$ cat config.mk
export PLATFORM = ihp-sg13g2
export DESIGN_NAME = alu_arbiter
export DESIGN_NICKNAME = d
export VERILOG_FILES = /design/src/rtl/cpu_types_pkg.sv /design/src/rtl/rr_picker.sv /design/src/rtl/alu_arbiter.sv
export SDC_FILE = /design/constraint.sdc
export NUM_CORES = 1
export LEC_CHECK = 0
export BUFFER_PORTS_ARGS = -buffer_cell sg13g2_buf_4
export CAP_MARGIN = 25
export CORE_MARGIN = 22
export CORE_UTILIZATION = 45
export DETAILED_ROUTE_END_ITERATION = 16
export PLACE_DENSITY = 0.88
export SYNTH_ARGS = -nofsm -noshare
export SYNTH_HDL_FRONTEND = slang
export SYNTH_HIERARCHICAL = 1
export SYNTH_SLANG_ARGS = --single-unit
export TNS_END_PERCENT = 50
$ cat constraint.sdc
create_clock -name CLK -period 1.1 [get_ports CLK]
set_clock_uncertainty 0.2 [all_clocks]
set_input_delay 0.22 -clock CLK [delete_from_list [all_inputs] [get_ports CLK]]
set_output_delay 0.22 -clock CLK [all_outputs]
set_load 0.005 [all_outputs]
$ cat src/rtl/cpu_types_pkg.sv
// cpu_types_pkg: shared CPU datapath types (word, ALU opcode, ALU arbiter state)
package cpu_types_pkg;
  localparam int WORD_W = 32;
  typedef logic [WORD_W-1:0] word_t;
  typedef enum logic [2:0] {ALU_ADD, ALU_SUB, ALU_AND, ALU_OR, ALU_XOR, ALU_SLL, ALU_SRL, ALU_SRA} aluop_t;
  typedef enum logic [1:0] {IDLE, EXEC, RESP} arbstate_t;
endpackage

$ cat src/rtl/rr_picker.sv
// rr_picker: combinational round-robin pick; valid/ptr in, one-hot grant and winner idx out (first valid from ptr upward, mod N)
module rr_picker #(
  parameter int N = 2,
  parameter int W = $clog2(N)
) (
  input  logic [N-1:0] valid,
  input  logic [W-1:0] ptr,
  output logic [N-1:0] grant,
  output logic [W-1:0] idx
);
  logic [W-1:0] j;
  always_comb begin
    j = '0;
    idx = '0;
    for (int k = N - 1; k >= 0; k--) begin
      j = W'((int'(ptr) + k) % N);
      idx = valid[j] ? j : idx;
    end
    grant = (|valid) ? (N'(1) << idx) : '0;
  end
endmodule

$ cat src/rtl/alu_arbiter.sv
// alu_arbiter: round-robin share of one ALU; CLK/RST, per-requester req/rsp valid-ready channels, registered result+flags, busy, alu_* to/from the ALU
module alu_arbiter import cpu_types_pkg::*; #(
  parameter int NREQ = 2
) (
  input  logic              CLK,
  input  logic              RST,
  input  logic [NREQ-1:0]   req_valid,
  output logic [NREQ-1:0]   req_ready,
  input  aluop_t [NREQ-1:0] req_aluop,
  input  word_t [NREQ-1:0]  req_portA,
  input  word_t [NREQ-1:0]  req_portB,
  output logic [NREQ-1:0]   rsp_valid,
  input  logic [NREQ-1:0]   rsp_ready,
  output word_t             rsp_portOut,
  output logic              rsp_negative,
  output logic              rsp_overflow,
  output logic              rsp_zero,
  output logic              busy,
  output word_t             alu_portA,
  output word_t             alu_portB,
  output aluop_t            alu_aluop,
  input  word_t             alu_portOut,
  input  logic              alu_negative,
  input  logic              alu_overflow,
  input  logic              alu_zero
);
  localparam int PTR_W = $clog2(NREQ);
  arbstate_t state, nxt;
  logic [PTR_W-1:0] rr_ptr, owner, win;
  logic [NREQ-1:0] grant;
  logic acc;
  word_t op_a, op_b;
  aluop_t op_op;
  rr_picker #(.N(NREQ), .W(PTR_W)) picker (
    .valid(req_valid),
    .ptr(rr_ptr),
    .grant(grant),
    .idx(win)
  );
  assign alu_portA = op_a;
  assign alu_portB = op_b;
  assign alu_aluop = op_op;
  always_comb begin
    acc = (state == IDLE) && (|req_valid);
    nxt = (state == IDLE) ? (acc ? EXEC : IDLE) : (state == EXEC) ? RESP : (rsp_ready[owner] ? IDLE : RESP);
    req_ready = ((state == IDLE) && !RST) ? grant : '0;
    rsp_valid = (state == RESP) ? (NREQ'(1) << owner) : '0;
    busy = state != IDLE;
  end
  always_ff @(posedge CLK) begin
    if (RST) begin
      state <= IDLE;
      rr_ptr <= '0;
      owner <= '0;
      op_a <= '0;
      op_b <= '0;
      op_op <= aluop_t'(0);
      rsp_portOut <= '0;
      rsp_negative <= 1'b0;
      rsp_overflow <= 1'b0;
      rsp_zero <= 1'b0;
    end else begin
      state <= nxt;
      if (acc) begin
        owner <= win;
        rr_ptr <= (win == PTR_W'(NREQ - 1)) ? '0 : win + PTR_W'(1);
        op_a <= req_portA[win];
        op_b <= req_portB[win];
        op_op <= req_aluop[win];
      end
      if (state == EXEC) begin
        rsp_portOut <= alu_portOut;
        rsp_negative <= alu_negative;
        rsp_overflow <= alu_overflow;
        rsp_zero <= alu_zero;
      end
    end
  end
endmodule

$ cat ihp-sg13g2_excerpts/config.mk
# From ihp-sg13g2/config.mk (excerpt)
# A value set with ?= is a default, which the design's own settings replace.
export DONT_USE_CELLS += \
sg13g2_lgcp_1 \
sg13g2_sighold \
sg13g2_slgcp_1 \
sg13g2_dfrbp_2
export MIN_ROUTING_LAYER    ?= Metal2
export MAX_ROUTING_LAYER    ?= Metal5
$ cat ihp-sg13g2_excerpts/tech.lef
# From ihp-sg13g2/lef/sg13g2_tech.lef (excerpt)
LAYER Metal1
  TYPE ROUTING ;
  DIRECTION HORIZONTAL ;
  PITCH 0.42 ;
  WIDTH 0.16 ;
END Metal1
LAYER Metal2
  TYPE ROUTING ;
  DIRECTION VERTICAL ;
  PITCH 0.48 ;
  WIDTH 0.20 ;
END Metal2
LAYER Metal3
  TYPE ROUTING ;
  DIRECTION HORIZONTAL ;
  PITCH 0.42 ;
  WIDTH 0.20 ;
END Metal3
LAYER Metal4
  TYPE ROUTING ;
  DIRECTION VERTICAL ;
  PITCH 0.48 ;
  WIDTH 0.20 ;
END Metal4
LAYER Metal5
  TYPE ROUTING ;
  DIRECTION HORIZONTAL ;
  PITCH 0.42 ;
  WIDTH 0.20 ;
END Metal5
# From ihp-sg13g2/lef/sg13g2_stdcell.lef (excerpt)
SITE CoreSite
  CLASS CORE ;
  SIZE 0.48 BY 3.78 ;
END CoreSite
$ cat ihp-sg13g2_excerpts/setRC.tcl
# From ihp-sg13g2/setRC.tcl (excerpt)
# Resistance in kohm and capacitance in pF, per um of wire. Final timing uses extracted values instead.
set_layer_rc -layer Metal2 -resistance 2.53519E-03 -capacitance 1.69121E-04
set_layer_rc -layer Metal3 -resistance 1.54329E-03 -capacitance 1.82832E-04
set_layer_rc -layer Metal4 -resistance 6.31424E-04 -capacitance 1.66454E-04
set_layer_rc -layer Metal5 -resistance 6.84051E-04 -capacitance 8.57431E-05
set_wire_rc -signal -resistance 2.07259E-03 -capacitance 1.73072E-04
set_wire_rc -clock -resistance 2.48603E-03 -capacitance 1.44812E-04
$ cat ihp-sg13g2_excerpts/cells.lib
/* Excerpt of the cell library that the flow read, with its values unchanged. It holds, for a
   selection of cell families, the type with the most total area after synthesis of run 1. It also
   covers part of the worst setup path after layout of run 1. Some of that path's arcs have their
   delay table, with only the index points near the path's slews and loads. Where several tables fit
   an arc's edges, the slowest sets its delay; tables that set no delay on this path are left out.
   Everything else is left out. */
/* ihp-sg13g2/lib/sg13g2_stdcell_typ_1p20V_25C.lib */
library (sg13g2_stdcell_typ_1p20V_25C) {
  delay_model : table_lookup;
  capacitive_load_unit (1,pf);
  leakage_power_unit : "1pW";
  time_unit : "1ns";
  voltage_unit : "1V";
  input_threshold_pct_fall : 50;
  input_threshold_pct_rise : 50;
  nom_temperature : 25;
  nom_voltage : 1.2;
  output_threshold_pct_fall : 50;
  output_threshold_pct_rise : 50;
  slew_lower_threshold_pct_fall : 20;
  slew_lower_threshold_pct_rise : 20;
  slew_upper_threshold_pct_fall : 80;
  slew_upper_threshold_pct_rise : 80;
  operating_conditions (sg13g2_stdcell_typ_1p20V_25C) {
    process : 1;
    temperature : 25;
    voltage : 1.2;
  }
  lu_table_template (TIMING_DELAY_7x7ds1) {
    variable_1 : input_net_transition;
    variable_2 : total_output_net_capacitance;
  }
  cell (sg13g2_and2_2) {
    area : 10.8864;
    pin (X) {
      direction : "output";
      function : "(A*B)";
      max_capacitance : 0.6;
      timing () {
        related_pin : "A";
        timing_sense : positive_unate;
        timing_type : combinational;
        cell_fall (TIMING_DELAY_7x7ds1) {
          index_1 ("0.0186, 0.0966, 0.174");
          index_2 ("0.001, 0.0468, 0.078");
          values ( \
            "0.0697202, 0.133796, 0.169138", \
            "0.107872, 0.173003, 0.208541", \
            "0.134047, 0.201221, 0.236696" \
          );
        }
      }
    }
    pin (A) {
      direction : "input";
      capacitance : 0.00253864;
    }
    pin (B) {
      direction : "input";
      capacitance : 0.00255322;
    }
  }
  cell (sg13g2_buf_1) {
    area : 7.2576;
    pin (X) {
      direction : "output";
      function : "A";
      max_capacitance : 0.3;
      timing () {
        related_pin : "A";
        timing_sense : positive_unate;
        timing_type : combinational;
        cell_fall (TIMING_DELAY_7x7ds1) {
          index_1 ("0.0186, 0.0966");
          index_2 ("0.001, 0.0234, 0.039");
          values ( \
            "0.0526983, 0.107891, 0.142774", \
            "0.0854813, 0.142136, 0.177085" \
          );
        }
      }
    }
    pin (A) {
      direction : "input";
      capacitance : 0.00226339;
    }
  }
  cell (sg13g2_buf_8) {
    area : 23.5872;
    pin (X) {
      direction : "output";
      function : "A";
      max_capacitance : 2.4;
      timing () {
        related_pin : "A";
        timing_sense : positive_unate;
        timing_type : combinational;
        cell_fall (TIMING_DELAY_7x7ds1) {
          index_1 ("0.0186, 0.0966");
          index_2 ("0.001, 0.1872, 0.312");
          values ( \
            "0.0630408, 0.128584, 0.164302", \
            "0.100198, 0.166951, 0.202729" \
          );
        }
      }
    }
    pin (A) {
      direction : "input";
      capacitance : 0.00856578;
    }
  }
  cell (sg13g2_dfrbpq_1) {
    area : 48.9888;
    cell_leakage_power : 510.516;
    pin (Q) {
      direction : "output";
      function : "IQ";
      max_capacitance : 0.3;
    }
    pin (CLK) {
      direction : "input";
      capacitance : 0.00276968;
    }
    pin (D) {
      direction : "input";
      capacitance : 0.00141962;
    }
    pin (RESET_B) {
      direction : "input";
      capacitance : 0.00508666;
    }
    ff (IQ,IQN) {
      clear : "RESET_B'";
      clocked_on : "CLK";
      next_state : "D";
    }
  }
  cell (sg13g2_dfrbpq_2) {
    area : 50.8032;
    pin (Q) {
      direction : "output";
      function : "IQ";
      max_capacitance : 0.6;
      timing () {
        related_pin : "CLK";
        timing_sense : non_unate;
        timing_type : rising_edge;
        cell_fall (TIMING_DELAY_7x7ds1) {
          index_1 ("0.0186, 0.0966, 0.174");
          index_2 ("0.001, 0.0468, 0.078");
          values ( \
            "0.166796, 0.229169, 0.264228", \
            "0.204373, 0.266674, 0.301771", \
            "0.229688, 0.291984, 0.327085" \
          );
        }
      }
    }
    pin (CLK) {
      direction : "input";
      capacitance : 0.00277906;
    }
    pin (D) {
      direction : "input";
      capacitance : 0.00142328;
    }
    pin (RESET_B) {
      direction : "input";
      capacitance : 0.00513072;
    }
    ff (IQ,IQN) {
      clear : "RESET_B'";
      clocked_on : "CLK";
      next_state : "D";
    }
  }
  cell (sg13g2_mux2_1) {
    area : 18.144;
    cell_leakage_power : 246.339;
    pin (X) {
      direction : "output";
      function : "(!S*A0)+(S*A1)";
      max_capacitance : 0.3;
      timing () {
        related_pin : "S";
        timing_sense : negative_unate;
        timing_type : combinational;
        when : "(A0 * !A1)";
        cell_rise (TIMING_DELAY_7x7ds1) {
          index_1 ("0.0186, 0.0966");
          index_2 ("0.001, 0.0234");
          values ( \
            "0.115562, 0.184804", \
            "0.148863, 0.218209" \
          );
        }
      }
    }
    pin (A0) {
      direction : "input";
      capacitance : 0.00278055;
    }
    pin (A1) {
      direction : "input";
      capacitance : 0.00288461;
    }
    pin (S) {
      direction : "input";
      capacitance : 0.00505031;
    }
  }
  cell (sg13g2_nand2b_1) {
    area : 9.072;
    pin (Y) {
      direction : "output";
      function : "!(!A_N*B)";
      max_capacitance : 0.3;
      timing () {
        related_pin : "A_N";
        timing_sense : positive_unate;
        timing_type : combinational;
        cell_fall (TIMING_DELAY_7x7ds1) {
          index_1 ("0.0186, 0.0966");
          index_2 ("0.001, 0.0234, 0.039");
          values ( \
            "0.0626503, 0.158686, 0.222765", \
            "0.0948581, 0.191487, 0.25572" \
          );
        }
      }
    }
    pin (A_N) {
      direction : "input";
      capacitance : 0.00224218;
    }
    pin (B) {
      direction : "input";
      capacitance : 0.00302537;
    }
  }
  cell (sg13g2_nor3_1) {
    area : 9.072;
    cell_leakage_power : 95.0841;
    pin (Y) {
      direction : "output";
      function : "!(A+B+C)";
      max_capacitance : 0.3;
      timing () {
        related_pin : "C";
        timing_sense : negative_unate;
        timing_type : combinational;
        cell_rise (TIMING_DELAY_7x7ds1) {
          index_1 ("0.0186, 0.0966, 0.174");
          index_2 ("0.001, 0.0234");
          values ( \
            "0.05497, 0.255903", \
            "0.079928, 0.28532", \
            "0.0963977, 0.315647" \
          );
        }
      }
    }
    pin (A) {
      direction : "input";
      capacitance : 0.00301098;
    }
    pin (B) {
      direction : "input";
      capacitance : 0.00302226;
    }
    pin (C) {
      direction : "input";
      capacitance : 0.00289876;
    }
  }
}
* After elaboration in Yosys (flattened, before gate mapping)
Index checks and enable logic that the tools add are counted.
** Operators by class
- Add/sub/neg operators :: 2
- Order comparisons :: 4
- Equal/unequal tests :: 2
- Shift-type cells :: 2
- Multiplexer cells :: 22
- Reduce and logical (&&, ||, !) cells :: 6
** Operator list (count)
- 32-bit two-way mux :: 4
- 2-bit two-way mux :: 6
- 1-bit two-way mux :: 10
- 1-bit by 2-bit < comparator with 1-bit output, second input constant :: 4
- 3-bit two-way mux :: 2
- 1-bit by 1-bit left shift with 2-bit output, first input constant :: 2
- 1-bit adder, second input constant :: 2
- 2-bit by 1-bit equality test with 1-bit output, second input constant :: 1
- 2-bit equality test, second input constant :: 1
- 1-bit logical AND :: 2
- 2-bit zero test :: 1
- 2-bit nonzero test :: 1
- 2-bit OR reduction :: 1
- 1-bit zero test :: 1
** Word-level totals
- Flip-flop bits (word level) :: 106
- Output and inout bits :: 107
- Word-level logic and storage cells :: 48

* Longest topological paths before layout
Gate-level depths: netlist of run 1.
- Word-level depth :: 8
- Mapped depth :: 8
- Depth with buffers taken out :: 5

* Modules after synthesis
Netlist of run 1, hierarchy kept.
** Modules (own cells, without submodules)
- alu_arbiter :: times used 1, cells an instance 563, area each 10434.6 sq um, sequential area each 5192.8 sq um
- rr_picker :: times used 1, cells an instance 5, area each 39.9 sq um, sequential area each 0.0 sq um

* Worst setup path after synthesis of run 1
Ideal clock, no wire load.
- Path kind :: input to register
- Start :: input port req_valid[0]
- End :: register op_a[23] (netlist: alu_portA[23])
- Library setup time :: 128 ps
- Arrival time :: 861 ps
- Required time :: 772 ps
- Slack :: -89 ps
- Stages :: 8
- Path through :: nand2b_1 > and2_1 > buf_8 > buf_16 > buf_8 > mux2_1 > nor3_2 > nor3_2
** Between the ends
- Cells in the longest elaborated chain, start to end :: 6
- Elaborated cells on any way between the ends :: 10
- Those cells by class :: mux: 8; reduce/logical: 2
** Ends and longest elaborated chain
- from (decl) :: RTL line alu_arbiter.sv:7 : input logic [NREQ-1:0] req_valid,
- 1-bit two-way mux (implied by the code) (2 in a row) :: RTL line rr_picker.sv:17 : idx = valid[j] ? j : idx;
- 1-bit two-way mux :: RTL line rr_picker.sv:17
- 1-bit two-way mux * :: RTL line rr_picker.sv:17
- named net win :: RTL line alu_arbiter.sv:29 : logic [PTR_W-1:0] rr_ptr, owner, win;
- 32-bit two-way mux (implied by the code) * (2 in a row) :: RTL line alu_arbiter.sv:67 : op_a <= req_portA[win];
- to (signal assigned) :: RTL line alu_arbiter.sv:67
- to (decl) :: RTL line alu_arbiter.sv:32 : word_t op_a, op_b;
The timed path passes the listed nets; every way through them passes the cells marked *. The select of a mux whose other input is x is not followed.
A chain may end at the register's enable or synchronous reset.

* Final worst setup path of run 1
- Start :: register rr_ptr
- End :: register op_a[0] (netlist: alu_portA[0])
** Between the ends
- Cells in the longest elaborated chain, start to end :: 7
- Elaborated cells on any way between the ends :: 9
- Those cells by class :: add/sub: 1; mux: 8
** Ends and longest elaborated chain
- from (decl) :: RTL line alu_arbiter.sv:29
- from (signal assigned) :: RTL line alu_arbiter.sv:66 : rr_ptr <= (win == PTR_W'(NREQ - 1)) ? '0 : win + PTR_W'(1);
- 1-bit adder :: RTL line rr_picker.sv:16 : j = W'((int'(ptr) + k) % N);
- 1-bit two-way mux (implied by the code) (2 in a row) :: RTL line rr_picker.sv:17
- 1-bit two-way mux :: RTL line rr_picker.sv:17
- 1-bit two-way mux * :: RTL line rr_picker.sv:17
- named net win :: RTL line alu_arbiter.sv:29
- 32-bit two-way mux (implied by the code) * (2 in a row) :: RTL line alu_arbiter.sv:67
Marked as above.

* Use of the excerpt's cells after synthesis of run 1
** Instances and area
- dfrbpq_1 :: count 106, total area 5192.8 sq um
- mux2_1 :: count 67, total area 1215.6 sq um
- nor3_1 :: count 111, total area 1007.0 sq um
- buf_8 :: count 13, total area 306.6 sq um
- buf_1 :: count 8, total area 58.1 sq um
- nand2b_1 :: count 3, total area 27.2 sq um
- other types (18) :: count 260, total area 2667.2 sq um
- total :: count 568, total area 10474.5 sq um

* Slew, load and delay along the final worst setup path of run 1
Loads are pin plus wire capacitance. Wire resistance can move a delay away from a plain table lookup.
** Start of the path
- Path kind :: register to register
- Clock arrival at the launching flip-flop :: 0.2976 ns
** Arcs
- dfrbpq_2 :: arc CLK to Q, transitions rise to fall, input wire delay 0.0000 ns, slew at the input 0.0320 ns, output load 0.0120 pF, cell delay 0.1882 ns, output arrival 0.4858 ns
- nand2b_1 :: arc A_N to Y, transitions fall to fall, input wire delay 0.0002 ns, slew at the input 0.0318 ns, output load 0.0058 pF, cell delay 0.0888 ns, output arrival 0.5748 ns
- and2_2 :: arc A to X, transitions fall to fall, input wire delay 0.0000 ns, slew at the input 0.0472 ns, output load 0.0169 pF, cell delay 0.1060 ns, output arrival 0.6808 ns
- buf_8 :: arc A to X, transitions fall to fall, input wire delay 0.0002 ns, slew at the input 0.0402 ns, output load 0.0170 pF, cell delay 0.0790 ns, output arrival 0.7599 ns
- buf_1 :: arc A to X, transitions fall to fall, input wire delay 0.0000 ns, slew at the input 0.0225 ns, output load 0.0117 pF, cell delay 0.0805 ns, output arrival 0.8405 ns
- buf_8 :: arc A to X, transitions fall to fall, input wire delay 0.0002 ns, slew at the input 0.0447 ns, output load 0.0128 pF, cell delay 0.0796 ns, output arrival 0.9203 ns
- buf_8 :: arc A to X, transitions fall to fall, input wire delay 0.0002 ns, slew at the input 0.0212 ns, output load 0.0260 pF, cell delay 0.0730 ns, output arrival 0.9935 ns
- buf_2 :: arc A to X, transitions fall to fall, input wire delay 0.0004 ns, slew at the input 0.0248 ns, output load 0.0127 pF, cell delay 0.0797 ns, output arrival 1.0736 ns
- mux2_1 :: arc S to X, transitions fall to rise, input wire delay 0.0001 ns, slew at the input 0.0318 ns, output load 0.0122 pF, cell delay 0.1556 ns, output arrival 1.2293 ns
- nor3_2 :: arc C to Y, transitions rise to fall, input wire delay 0.0002 ns, slew at the input 0.0640 ns, output load 0.0044 pF, cell delay 0.0395 ns, output arrival 1.2690 ns
- nor3_1 :: arc C to Y, transitions fall to rise, input wire delay 0.0000 ns, slew at the input 0.0312 ns, output load 0.0079 pF, cell delay 0.1212 ns, output arrival 1.3902 ns
** At the end point
- Arrival time :: 1.3903 ns
- Required time :: 1.0448 ns
- Slack :: -0.3455 ns

==> Implementation_results.wiki, run 1 <==
{| class="wikitable"
! Metric !! Value
|-
| Type of element capturing the critical path || flip-flop
|-
| Synth Cell Area || ~0.010 sq mm
|-
| Die extent in x || around 200 um
|-
| Sequential-to-total area share from yosys stat || 0.496
|-
| Worst hold-check path type || in -> reg
|-
| Switching part of the total power || 0.205
|-
| Fraction of final layout cells with drive strength greater than 1 || 0.475
|-
| Std cell rows || 40
|-
| Failing checks || max-fanout violations, negative setup slack
|-
| Routed length per instance || between 30 and 40 um
|-
| Final routed wirelength across all metal layers || roughly 36,000 um
|-
| Internal cell power || 0.00952 W
|-
| Layout fillers || ~800
|-
| Die Height || ~200 um
|-
| Antenna violation net count after detailed routing || 0
|-
| Worst path max stage delay || 190 ps
|-
| Num CTS Buffers || 17
|-
| Synthesis-to-finish area growth || 76.3%
|-
| DR WL Metal4 || about 2000 um
|-
| Mean instance size in the synthesized netlist || about 18 sq um
|-
| Maximum number of pins on one net before global-route repair || 17
|-
| Crit path DAT || approximately 1400 ps
|-
| Maximum fanout along the worst path || 5
|-
| Comb pwr share || 0.230
|-
| Mean number of vias per cell || between 5 and 6
|-
| Smallest hold slack || between 30 and 40 ps
|-
| Pwr/cell area || approximately 650 mW/mm^2
|-
| Fmax || approximately 700 MHz
|-
| CTS tree || done
|-
| Sequential Power Share || 0.490
|-
| Number of antenna violations at the first check in global routing || 0
|-
| Number of violations of the max-capacitance limit || 0
|-
| Critical Path, Cell by Cell || nand2b_1 > and2_2 > buf_8 > buf_1 > buf_8 > buf_8 > buf_2 > mux2_1 > nor3_2 > nor3_1
|-
| Floorplan die area || between 0.03 and 0.04 sq mm
|-
| Overall power after layout || between 0.01 and 0.015 W
|-
| Status || complete, but fails checks
|-
| Clock Latency Late Sink || approximately 300 ps
|-
| Global-route wire length before repair || approximately 50,000 um
|-
| Routed wire length on Metal3 || around 12,000 um
|-
| Wire length the detailed router placed on Metal2 || roughly 22,000 um
|-
| Number of global-route vias before repair || roughly 6,200
|-
| Detailed router's first-iteration violation count || ~560
|-
| Clock share of power || 0.280
|-
| Hold Violations, Final || 0
|-
| Switch Pwr || roughly 0.0025 W
|-
| Remaining max-slew budget at the tightest pin || 0.906
|-
| Sum of overflow across all layers after global routing || 0
|-
| LEAKAGE || ~510 nW
|-
| Family with the most delay on the worst path || buffers and inverters
|-
| H-tree depth || 4
|-
| Setup repair after global routing missed its margin || yes
|-
| Count of boundary I/O pins || between 200 and 300
|-
| Number of vias after detailed routing || about 6,300
|-
| Measured slew at the worst slew-check pin || 236 ps
|-
| Worst endpoint required time || roughly 1000 ps
|-
| Unique cell type count in the Yosys netlist || 24
|-
| Max-fanout violation count || 1
|-
| Starting Density || 0.455
|-
| Shortest clock period the worst path allows after layout || between 1000 and 1500 ps
|-
| Placed wire-length estimate || 25,300 um
|-
| Overall fraction of global-route tracks in use || 0.117
|-
| Root Driver || sg13g2_buf_8
|-
| WS Path Type || reg -> reg
|-
| Final number of setup-violating endpoints || 85
|-
| Period utilisation layout || 1.31
|-
| Clock Tree Buf Depth || 2
|-
| Critical path launch point type || flip-flop
|-
| Post-Synthesis Cells || approximately 570
|-
| Cell type of the slowest stage on the worst timing path || sg13g2_dfrbpq_2
|-
| CORE AREA || ~0.023 sq mm
|-
| Number of tapcells || 0
|-
| Placer Congestion || 0.604
|-
| Clock net sink count || 106
|-
| Post-route setup TNS || -17,690 ps
|-
| Clock-pin slew on the worst setup and hold paths || 30 ps
|-
| Finished Cell Area || between 0.015 and 0.02 sq mm
|-
| Number of antenna diodes || 0
|-
| PortBufs || between 200 and 300
|-
| Setup slack of the critical path after layout || -346 ps
|-
| First-pass iteration count of the detailed router || 4
|-
| Seq cells post-synth || between 100 and 150
|-
| YS warnings || 4
|-
| Worst path most repeated cell || sg13g2_buf_8
|-
| Final #Nets || about 1,300
|-
| Buffers plus inverters on the worst setup path || 5
|-
| Drc violations || 0
|-
| Worst voltage drop across the vdd grid || about 22 mV
|-
| Number of pins with negative max-slew slack in the final report || 0
|-
| Placed cell areas || 0.0159 sq mm
|}
-- worst paths after layout --
path	startpoint	endpoint	slack, ps	cells after the start
setup / recovery	rr_ptr$_SDFFE_PP0P_	alu_portA[0]$_SDFFE_PP0P_	-350	10
setup reg to reg	rr_ptr$_SDFFE_PP0P_	alu_portA[0]$_SDFFE_PP0P_	-350	10
hold / removal	RST	rsp_zero$_SDFFE_PP0P_	30	3
hold reg to reg	alu_portB[11]$_SDFFE_PP0P_	alu_portB[11]$_SDFFE_PP0P_	100	2
-- cell families after synthesis --
kind of cell	synth area share
flip-flops	0.496
other	0.000693
AND/OR/NAND/NOR	0.199
buffers and inverters	0.0913
AO/OA/AOI/OAI	0.0977
multiplexers	0.116
-- state kept, by name (all words and copies together) (netlist names) --
signal	cells
alu_portB	32
owner	1
rsp_negative	1
rsp_overflow	1
rsp_zero	1
state	2
alu_aluop	3
alu_portA	32
rsp_portOut	32
rr_ptr	1
-- synth_stat cells, drive strengths merged --
cell	n	area, sq um
a21oi	106	1010
and2	3	27.2
buf	60	922
dfrbpq	106	5190
inv	4	34.5
mux2	67	1220
nand2	71	515
nand2b	3	27.2
nand3	2	18.1
nand3b	1	12.7
nor2	3	29.0
nor2b	1	9.07
nor3	137	1430
o21ai	2	18.1
or2	1	9.07
tiehi	1	7.26
-- layout by cell type, fill, tap and decap left out --
cell | netlist | final
sg13g2_nand3b_1 | 1 | 1
sg13g2_nor2_2 | 2 | 2
sg13g2_nor3_2 | 26 | 79
sg13g2_o21ai_1 | 2 | 2
sg13g2_inv_1 | 3 | 9
sg13g2_a21oi_1 | 98 | 83
sg13g2_nand2_1 | 71 | 61
sg13g2_nor3_1 | 111 | 58
sg13g2_and2_2 | 0 | 1
sg13g2_inv_8 | 1 | 1
sg13g2_nand2b_1 | 3 | 2
sg13g2_buf_2 | 13 | 29
sg13g2_a21oi_2 | 8 | 23
sg13g2_dfrbpq_2 | 0 | 4
sg13g2_and2_1 | 3 | 2
sg13g2_dfrbpq_1 | 106 | 102
sg13g2_tiehi | 1 | 106
sg13g2_buf_1 | 8 | 36
sg13g2_dlygate4sd3_1 | 0 | 38
sg13g2_buf_8 | 13 | 56
sg13g2_nand2b_2 | 0 | 1
sg13g2_nor2b_2 | 0 | 1
sg13g2_mux2_1 | 67 | 67
sg13g2_nand3_1 | 2 | 2
sg13g2_buf_16 | 2 | 21
sg13g2_or2_1 | 1 | 1
sg13g2_nand2_2 | 0 | 10
sg13g2_buf_4 | 24 | 288
sg13g2_nor2_1 | 1 | 1
-- what timing repair did --
action	in CTS	in global routing
setup buffers	13	3
hold buffers	38	0
hold endpoints to repair	37	0
resized for setup	88	63
endpoints found under the setup margin	83	110
pin swaps	4	9
gates cloned	0	0
-- metal layers --
layer / GRT usage / vias to the layer above / share of wire
Metal3: 0.143 / 256 / 0.34
Metal5: 0 / - / 0.00033
Metal4: 0.00415 / 2 / 0.057
Metal2: 0.348 / 3049 / 0.60
Metal1: - / 3017 / -
-- cell type report --
cell class                      instances  area, sq um  share of cell area
Clock buffer                           17          749              0.0406
Clock inverter                          6         32.7             0.00177
Inverter                                4         34.5             0.00187
Multi-Input combinational cell        397         4830               0.262
Sequential cell                       106         5200               0.282
Tie cell                              106          769              0.0417
Timing Repair Buffer                  451         6850               0.371
-- power groups by stage --
stage | Clock (W) | Combinational, W | Sequential (W)
2_1_floorplan | 0 | 0.00105 | 0.00586
3_3_place_gp | 0 | 0.00219 | 0.00588
3_5_place_dp | 0 | 0.00224 | 0.00589
4_1_cts | 0.00337 | 0.00257 | 0.00585
5_1_grt | 0.00353 | 0.00292 | 0.00590
6_report | 0.00335 | 0.00276 | 0.00587
-- tightest hold or removal path: stages --
cell            delay (ps)
sg13g2_buf_4            90
sg13g2_buf_4           110
sg13g2_a21oi_2          40
-- stage by stage --
stage / util / setup slack (ps) / cells
2_1_floorplan: - / -84.6 / 673
3_3_place_gp: 0.691 / -335 / 1010
3_5_place_dp: 0.691 / -400 / 1011
4_1_cts: 0.786 / -317 / 1085
5_1_grt: 0.803 / -380 / 1087
6_report: 0.803 / -346 / 1087
No activity file was read; power rests on OpenSTA's default activity.
==> run 2: changes to the inputs <==
--- a/config.mk
+++ b/config.mk
@@ -7,10 +7,12 @@
 export LEC_CHECK = 0
 export BUFFER_PORTS_ARGS = -buffer_cell sg13g2_buf_4
 export CAP_MARGIN = 25
+export CELL_PAD_IN_SITES_DETAIL_PLACEMENT = 1
+export CELL_PAD_IN_SITES_GLOBAL_PLACEMENT = 1
 export CORE_MARGIN = 22
-export CORE_UTILIZATION = 45
+export CORE_UTILIZATION = 34
 export DETAILED_ROUTE_END_ITERATION = 16
-export PLACE_DENSITY = 0.88
+export PLACE_DENSITY = 0.86
 export SYNTH_ARGS = -nofsm -noshare
 export SYNTH_HDL_FRONTEND = slang
 export SYNTH_HIERARCHICAL = 1
==> run 2 against run 1 <==
  * Critical path depth decreased by 4
  * Total power is 1.1% higher
  * Worst hold slack worse by 1.1 ps
  * Final cell count up 0.18%
  * The run still ends with max-fanout violations, negative setup slack unresolved
  * Sequential share of layout area shrank 0.22 points
  * Clock-buffer cell count stayed put
  * Combinational power increased by 3%
  * Largest power group unchanged
  * Maximum frequency up 4.8%
==> Implementation_results.wiki, run 2 (synthesized netlist as in run 1, its figures left out) <==
{| class="wikitable"
! Metric !! Value
|-
| Setup slack of the critical path after layout || -280 ps
|-
| Detailed router's first-iteration violation count || roughly 350
|-
| Worst path most repeated cell || sg13g2_nor2_2
|-
| Wire length the detailed router placed on Metal2 || around 24,000 um
|-
| Maximum fanout along the worst path || 4
|-
| Family with the most delay on the worst path || simple AND/OR/NAND/NOR gates
|-
| Maximum number of pins on one net before global-route repair || 17
|-
| Reg2Reg Setup Slack || -210 ps
|-
| Setup repair after global routing missed its margin || yes
|-
| Clock Tree Buf Depth || 2
|-
| Routed length per instance || between 30 and 40 um
|-
| Shortest clock period the worst path allows after layout || approximately 1400 ps
|-
| CTS tree || done
|-
| Floorplan die area || 0.0482 sq mm
|-
| Synthesis-to-finish area growth || 78.2%
|-
| Critical path launch point type || flip-flop
|-
| DR WL Metal4 || about 1700 um
|-
| Number of antenna violations at the first check in global routing || 0
|-
| Root Driver || sg13g2_buf_8
|-
| Type of element capturing the critical path || primary output
|-
| Die extent in x || approximately 220 um
|-
| Max-fanout violation count || 1
|-
| Buffers plus inverters on the worst setup path || 3
|-
| Worst voltage drop across the vdd grid || about 7 mV
|-
| First-pass iteration count of the detailed router || 4
|-
| Number of vias after detailed routing || 6,165
|-
| Clock-pin slew on the worst setup and hold paths || about 30 ps
|-
| Mean number of vias per cell || approximately 5.7
|-
| Failing checks || max-fanout violations, negative setup slack
|-
| Number of violations of the max-capacitance limit || 0
|-
| Global-route wire length before repair || 54,100 um
|-
| Final number of setup-violating endpoints || 90
|-
| Starting Density || 0.344
|-
| CORE AREA || 0.0305 sq mm
|-
| PortBufs || between 200 and 300
|-
| Clock Latency Late Sink || 300 ps
|-
| Drc violations || 0
|-
| Overall fraction of global-route tracks in use || 0.103
|-
| Final routed wirelength across all metal layers || ~39,000 um
|-
| Fraction of final layout cells with drive strength greater than 1 || 0.474
|-
| H-tree depth || 4
|-
| Routed wire length on Metal3 || between 10,000 and 15,000 um
|-
| Commonest non-fill, non-tap cell in the layout || sg13g2_buf_4
|-
| Placed wire-length estimate || 27,900 um
|-
| Remaining max-slew budget at the tightest pin || 0.918
|-
| Period utilisation layout || 1.25
|-
| Number of tapcells || 0
|-
| Crit path DAT || between 900 and 1000 ps
|-
| Std cell rows || 46
|-
| Sum of overflow across all layers after global routing || 0
|-
| Worst hold-check path type || in -> reg
|-
| Final #Nets || approximately 1,300
|-
| Cell type of the slowest stage on the worst timing path || sg13g2_dfrbpq_2
|-
| Number of antenna diodes || 0
|-
| WS Path Type || reg -> out
|-
| Number of global-route vias before repair || roughly 6,400
|-
| Post-route setup TNS || -12,240 ps
|-
| Worst endpoint required time || slightly below 700 ps
|-
| Highest-count cells in the layout ignoring fill and taps || 294 x sg13g2_buf_4, 106 x sg13g2_tiehi, 93 x sg13g2_dfrbpq_1
|-
| Number of pins with negative max-slew slack in the final report || 0
|-
| Antenna violation net count after detailed routing || 0
|-
| Pwr/cell area || about 650 mW/mm^2
|-
| Measured slew at the worst slew-check pin || 205 ps
|-
| Status || complete, but fails checks
|-
| Worst path max stage delay || 200 ps
|-
| Hold Violations, Final || 0
|-
| Clock net sink count || around 110
|-
| Die Height || ~220 um
|-
| Layout fillers || 1,874
|-
| Critical Path, Cell by Cell || nor2_2 > buf_8 > inv_16 > nor2_2 > and2_1 > buf_4
|-
| Count of boundary I/O pins || 282
|-
| Placer Congestion || roughly 0.58
|-
| Fmax || 725 MHz
|-
| Overall power after layout || between 0.01 and 0.015 W
|-
| Num CTS Buffers || 17
|-
| LEAKAGE || 830 nW
|}
[run 2: cell count changes in the layout (fill, tap and decap cells not counted), moves of 2 or more]
cell / previous run / this run
sg13g2_dfrbpq_1: 102 / 93
sg13g2_buf_2: 29 / 27
sg13g2_buf_16: 21 / 29
sg13g2_nor3_2: 79 / 83
sg13g2_a21oi_1: 83 / 91
sg13g2_a21oi_2: 23 / 15
sg13g2_buf_4: 288 / 294
sg13g2_nor3_1: 58 / 54
sg13g2_buf_1: 36 / 34
sg13g2_buf_8: 56 / 46
sg13g2_nand2_1: 61 / 69
sg13g2_nand2_2: 10 / 2
sg13g2_dfrbpq_2: 4 / 13
[run 2: stage by stage]
| step | area [sq um] | std cells | utilization | hold slack [ps] | worst slack, ps |
|---|---|---|---|---|---|
| final | 18700 | 1089 | 0.613 | 30.5 | -280 |
| after global routing | 18700 | 1089 | 0.613 | 0.537 | -321 |
| after CTS | 18300 | 1085 | 0.601 | 6.26 | -258 |
| after detailed placement | 16100 | 1014 | 0.528 | 87.8 | -351 |
| after global placement | 16100 | 1012 | 0.528 | 82.6 | -225 |
| after floorplan | 11200 | 673 | - | 77.9 | -84.6 |
[run 2: per-layer routing]
layer,up-vias,part of all wire,GRT usage
Metal1,3024,-,-
Metal2,2979,0.62,0.303
Metal3,162,0.33,0.123
Metal4,0,0.044,0.00892
Metal5,-,0,0
[run 2: layout make-up]
type                       count  area (sq um)  share of cell area
timing repair buffer         453          7060               0.378
sequential                   106          5220               0.279
multi-input combinational    397          4790               0.256
tie                          106           769              0.0412
clock buffer                  17           749              0.0401
inverter                       4          52.6             0.00282
clock inverter                 6          32.7             0.00175
[run 2: worst reg2reg max path, stage delays in order (launching register included)]
cell	delay [ps]
sg13g2_dfrbpq_2	200
sg13g2_nor2_2	80
sg13g2_buf_8	100
sg13g2_inv_16	30
sg13g2_buf_1	100
sg13g2_buf_8	100
sg13g2_buf_4	110
sg13g2_buf_1	100
sg13g2_nor3_2	110
sg13g2_nor3_1	50
[run 2: final timing paths]
| path | from | cells after the start | to |
|---|---|---|---|
| worst max register to register | state[0]$_SDFF_PP0_ | 9 | alu_portA[2]$_SDFFE_PP0P_ |
| worst min register to register | alu_portB[19]$_SDFFE_PP0P_ | 2 | alu_portB[19]$_SDFFE_PP0P_ |
| worst min-delay path | req_portB[2] | 4 | alu_portB[2]$_SDFFE_PP0P_ |
| worst max-delay path | state[0]$_SDFF_PP0_ | 6 | req_ready[0] |
[run 2: repair_timing]
action                                  CTS  global route
gates resized for setup                  89            52
pin swaps                                 6             6
hold buffers                             38             2
endpoints found under the setup margin   82           116
setup buffers                            11             3
hold endpoints to repair                 43             1
cloned                                    0             0
[run 2: report_power, final]
group	total (W)	internal [W]	switching [W]
Sequential	0.00587	0.00571	0.000160
Clock	0.00339	0.00220	0.00120
Combinational	0.00285	0.00168	0.00116
Total	0.0121	0.00959	0.00252
==> run 3: changes to the inputs <==
--- a/config.mk
+++ b/config.mk
@@ -12,6 +12,7 @@
 export CORE_MARGIN = 22
 export CORE_UTILIZATION = 34
 export DETAILED_ROUTE_END_ITERATION = 16
+export GPL_TIMING_DRIVEN = 0
 export PLACE_DENSITY = 0.86
 export SYNTH_ARGS = -nofsm -noshare
 export SYNTH_HDL_FRONTEND = slang
==> run 3 against run 2 <==
  * The run still ends with max-fanout violations, negative setup slack unresolved
  * Routed wire length down 4.9%
  * Critical path depth up 3
  * Worst setup slack worse by 160 ps
  * Critical path type unchanged
  * Largest power group unchanged
  * Highest routed layer unchanged
==> Implementation_results.wiki, run 3 (synthesized netlist as in run 1, its figures left out) <==
{| class="wikitable"
! Metric !! Value
|-
| Critical path launch point type || flip-flop
|-
| Std cell rows || between 40 and 50
|-
| First-pass iteration count of the detailed router || 4
|-
| Routed length per instance || 33.6 um
|-
| Placer Congestion || a little under 0.6
|-
| H-tree depth || 4
|-
| Period utilisation layout || 1.40
|-
| Mean number of vias per cell || around 5.4
|-
| Cell type of the slowest stage on the worst timing path || sg13g2_dfrbpq_2
|-
| Antenna violation net count after detailed routing || 0
|-
| Placed cell areas || 0.0157 sq mm
|-
| Failing checks || max-fanout violations, negative setup slack
|-
| Remaining max-slew budget at the tightest pin || 0.893
|-
| CTS tree || done
|-
| Measured slew at the worst slew-check pin || about 270 ps
|-
| Highest-count cells in the layout ignoring fill and taps || 310 x sg13g2_buf_4, 106 x sg13g2_tiehi, 103 x sg13g2_dfrbpq_1
|-
| Maximum number of pins on one net before global-route repair || 17
|-
| Die extent in x || between 200 and 250 um
|-
| Comb pwr share || 0.232
|-
| Sequential Power Share || 0.487
|-
| Worst voltage drop across the vdd grid || ~19 mV
|-
| Clock-pin slew on the worst setup and hold paths || 30 ps
|-
| Worst endpoint required time || 680 ps
|-
| Placed wire-length estimate || 27,900 um
|-
| Starting Density || 0.344
|-
| Max-fanout violation count || 1
|-
| Number of pins with negative max-slew slack in the final report || 0
|-
| Number of antenna violations at the first check in global routing || 0
|-
| Die Height || ~220 um
|-
| Final routed wirelength across all metal layers || approximately 37,000 um
|-
| GR Layer Usage Metal4 || 0.00460
|-
| CORE AREA || ~0.030 sq mm
|-
| Fraction of final layout cells with drive strength greater than 1 || 0.441
|-
| Overall fraction of global-route tracks in use || 0.0997
|-
| Detailed router's first-iteration violation count || roughly 370
|-
| Number of antenna diodes || 0
|-
| Finished Cell Area || around 0.018 sq mm
|-
| Switching part of the total power || 0.205
|-
| Number of violations of the max-capacitance limit || 0
|-
| Final number of setup-violating endpoints || ~110
|-
| Crit path DAT || 1120 ps
|-
| Final #Nets || 1,266
|-
| Commonest non-fill, non-tap cell in the layout || sg13g2_buf_4
|-
| Pwr/cell area || 655 mW/mm^2
|-
| LEAKAGE || 837 nW
|-
| Internal cell power || about 0.0096 W
|-
| Layer with the highest usage || Metal2
|-
| Synthesis-to-finish area growth || 75.2%
|-
| Fmax || between 600 and 700 MHz
|-
| Status || complete, but fails checks
|-
| Shortest clock period the worst path allows after layout || 1540 ps
|-
| Clock Latency Late Sink || approximately 300 ps
|-
| Root Driver || sg13g2_buf_8
|-
| Floorplan die area || ~0.048 sq mm
|-
| Global-route wire length before repair || roughly 53,000 um
|-
| Clock net sink count || 106
|-
| Setup repair after global routing missed its margin || yes
|-
| Count of boundary I/O pins || ~280
|-
| GRT Metal2 Usage || 0.278
|-
| Worst path max stage delay || around 180 ps
|-
| Num CTS Buffers || 17
|-
| Global Route Metal3 Usage || 0.134
|-
| Worst hold-check path type || in -> reg
|-
| Maximum fanout along the worst path || 3
|-
| Number of tapcells || 0
|-
| Number of global-route vias before repair || roughly 6,400
|-
| Drc violations || 0
|-
| PortBufs || 280
|-
| Number of vias after detailed routing || about 6,000
|-
| Pre-CTS setup slack || -884 ps
|-
| Layout fillers || between 1,500 and 2,000
|-
| Switch Pwr || about 0.0025 W
|-
| Worst path most repeated cell || sg13g2_buf_16
|-
| Sum of overflow across all layers after global routing || 0
|-
| Clock share of power || 0.281
|-
| Type of element capturing the critical path || primary output
|-
| Hold Violations, Final || 0
|-
| Critical Path, Cell by Cell || nor2_2 > buf_8 > inv_8 > buf_16 > buf_16 > buf_16 > nor2_2 > and2_1 > buf_8
|-
| Setup slack of the critical path after layout || -437 ps
|-
| WS Path Type || reg -> out
|-
| Clock Tree Buf Depth || 2
|}
[run 3: final timing paths]
check	from	end	slack, ps	cells after the start
setup / recovery	state[1]$_SDFF_PP0_	req_ready[1]	-440	9
hold / removal	req_portB[18]	alu_portB[18]$_SDFFE_PP0P_	30	4
setup reg to reg	state[1]$_SDFF_PP0_	alu_portA[20]$_SDFFE_PP0P_	-300	10
hold reg to reg	alu_portA[5]$_SDFFE_PP0P_	alu_portA[5]$_SDFFE_PP0P_	90	2
[run 3: power by group through the flow]
stage	Combinational [W]	Sequential, W	Clock [W]
floorplan	0.00105	0.00586	0
global placement	0.00212	0.00588	0
detailed placement	0.00224	0.00589	0
CTS	0.00270	0.00585	0.00343
global route	0.00298	0.00588	0.00356
finish	0.00278	0.00585	0.00338
[run 3: worst max-delay path, delay by kind of cell (launching register included)]
family,cells,cell delay [ps]
AND/OR/NAND/NOR,3,230
flip-flops,1,180
buffers and inverters,6,410
[run 3: stage by stage]
stage / std cells / power (W) / util / TNS, ps / hold slack (ps)
2_1_floorplan: 673 / 0.00691 / - / -3730 / 77.9
4_1_cts: 1085 / 0.0120 / 0.595 / -18860 / 8.21
3_5_place_dp: 1007 / 0.00814 / 0.515 / -46250 / 85.4
6_report: 1095 / 0.0120 / 0.603 / -21470 / 27.6
5_1_grt: 1095 / 0.0124 / 0.603 / -28100 / 5.34
3_3_place_gp: 953 / 0.00800 / 0.502 / -15320 / 81.7
[run 3: timing repair]
action	in CTS	in global routing
setup buffers	19	12
hold buffers	36	0
setup endpoints to repair	110	109
pin swaps	9	11
endpoints found under the hold margin	36	0
gates resized for setup	134	30
[run 3: layout make-up]
| cell class | count | area [sq um] | area share |
|---|---|---|---|
| timing repair buffer | 401 | 5930 | 0.323 |
| sequential | 106 | 5200 | 0.283 |
| multi-input combinational | 397 | 4670 | 0.254 |
| buffer | 58 | 973 | 0.0530 |
| tie | 106 | 769 | 0.0419 |
| clock buffer | 17 | 749 | 0.0408 |
| inverter | 4 | 34.5 | 0.00188 |
| clock inverter | 6 | 32.7 | 0.00178 |
[run 3: per-layer routing]
layer,vias to the layer above,routed length (um),part of all wire
Metal5,-,0,0
Metal4,0,1020,0.028
Metal3,101,13600,0.37
Metal2,2757,22200,0.60
Metal1,3033,-,-
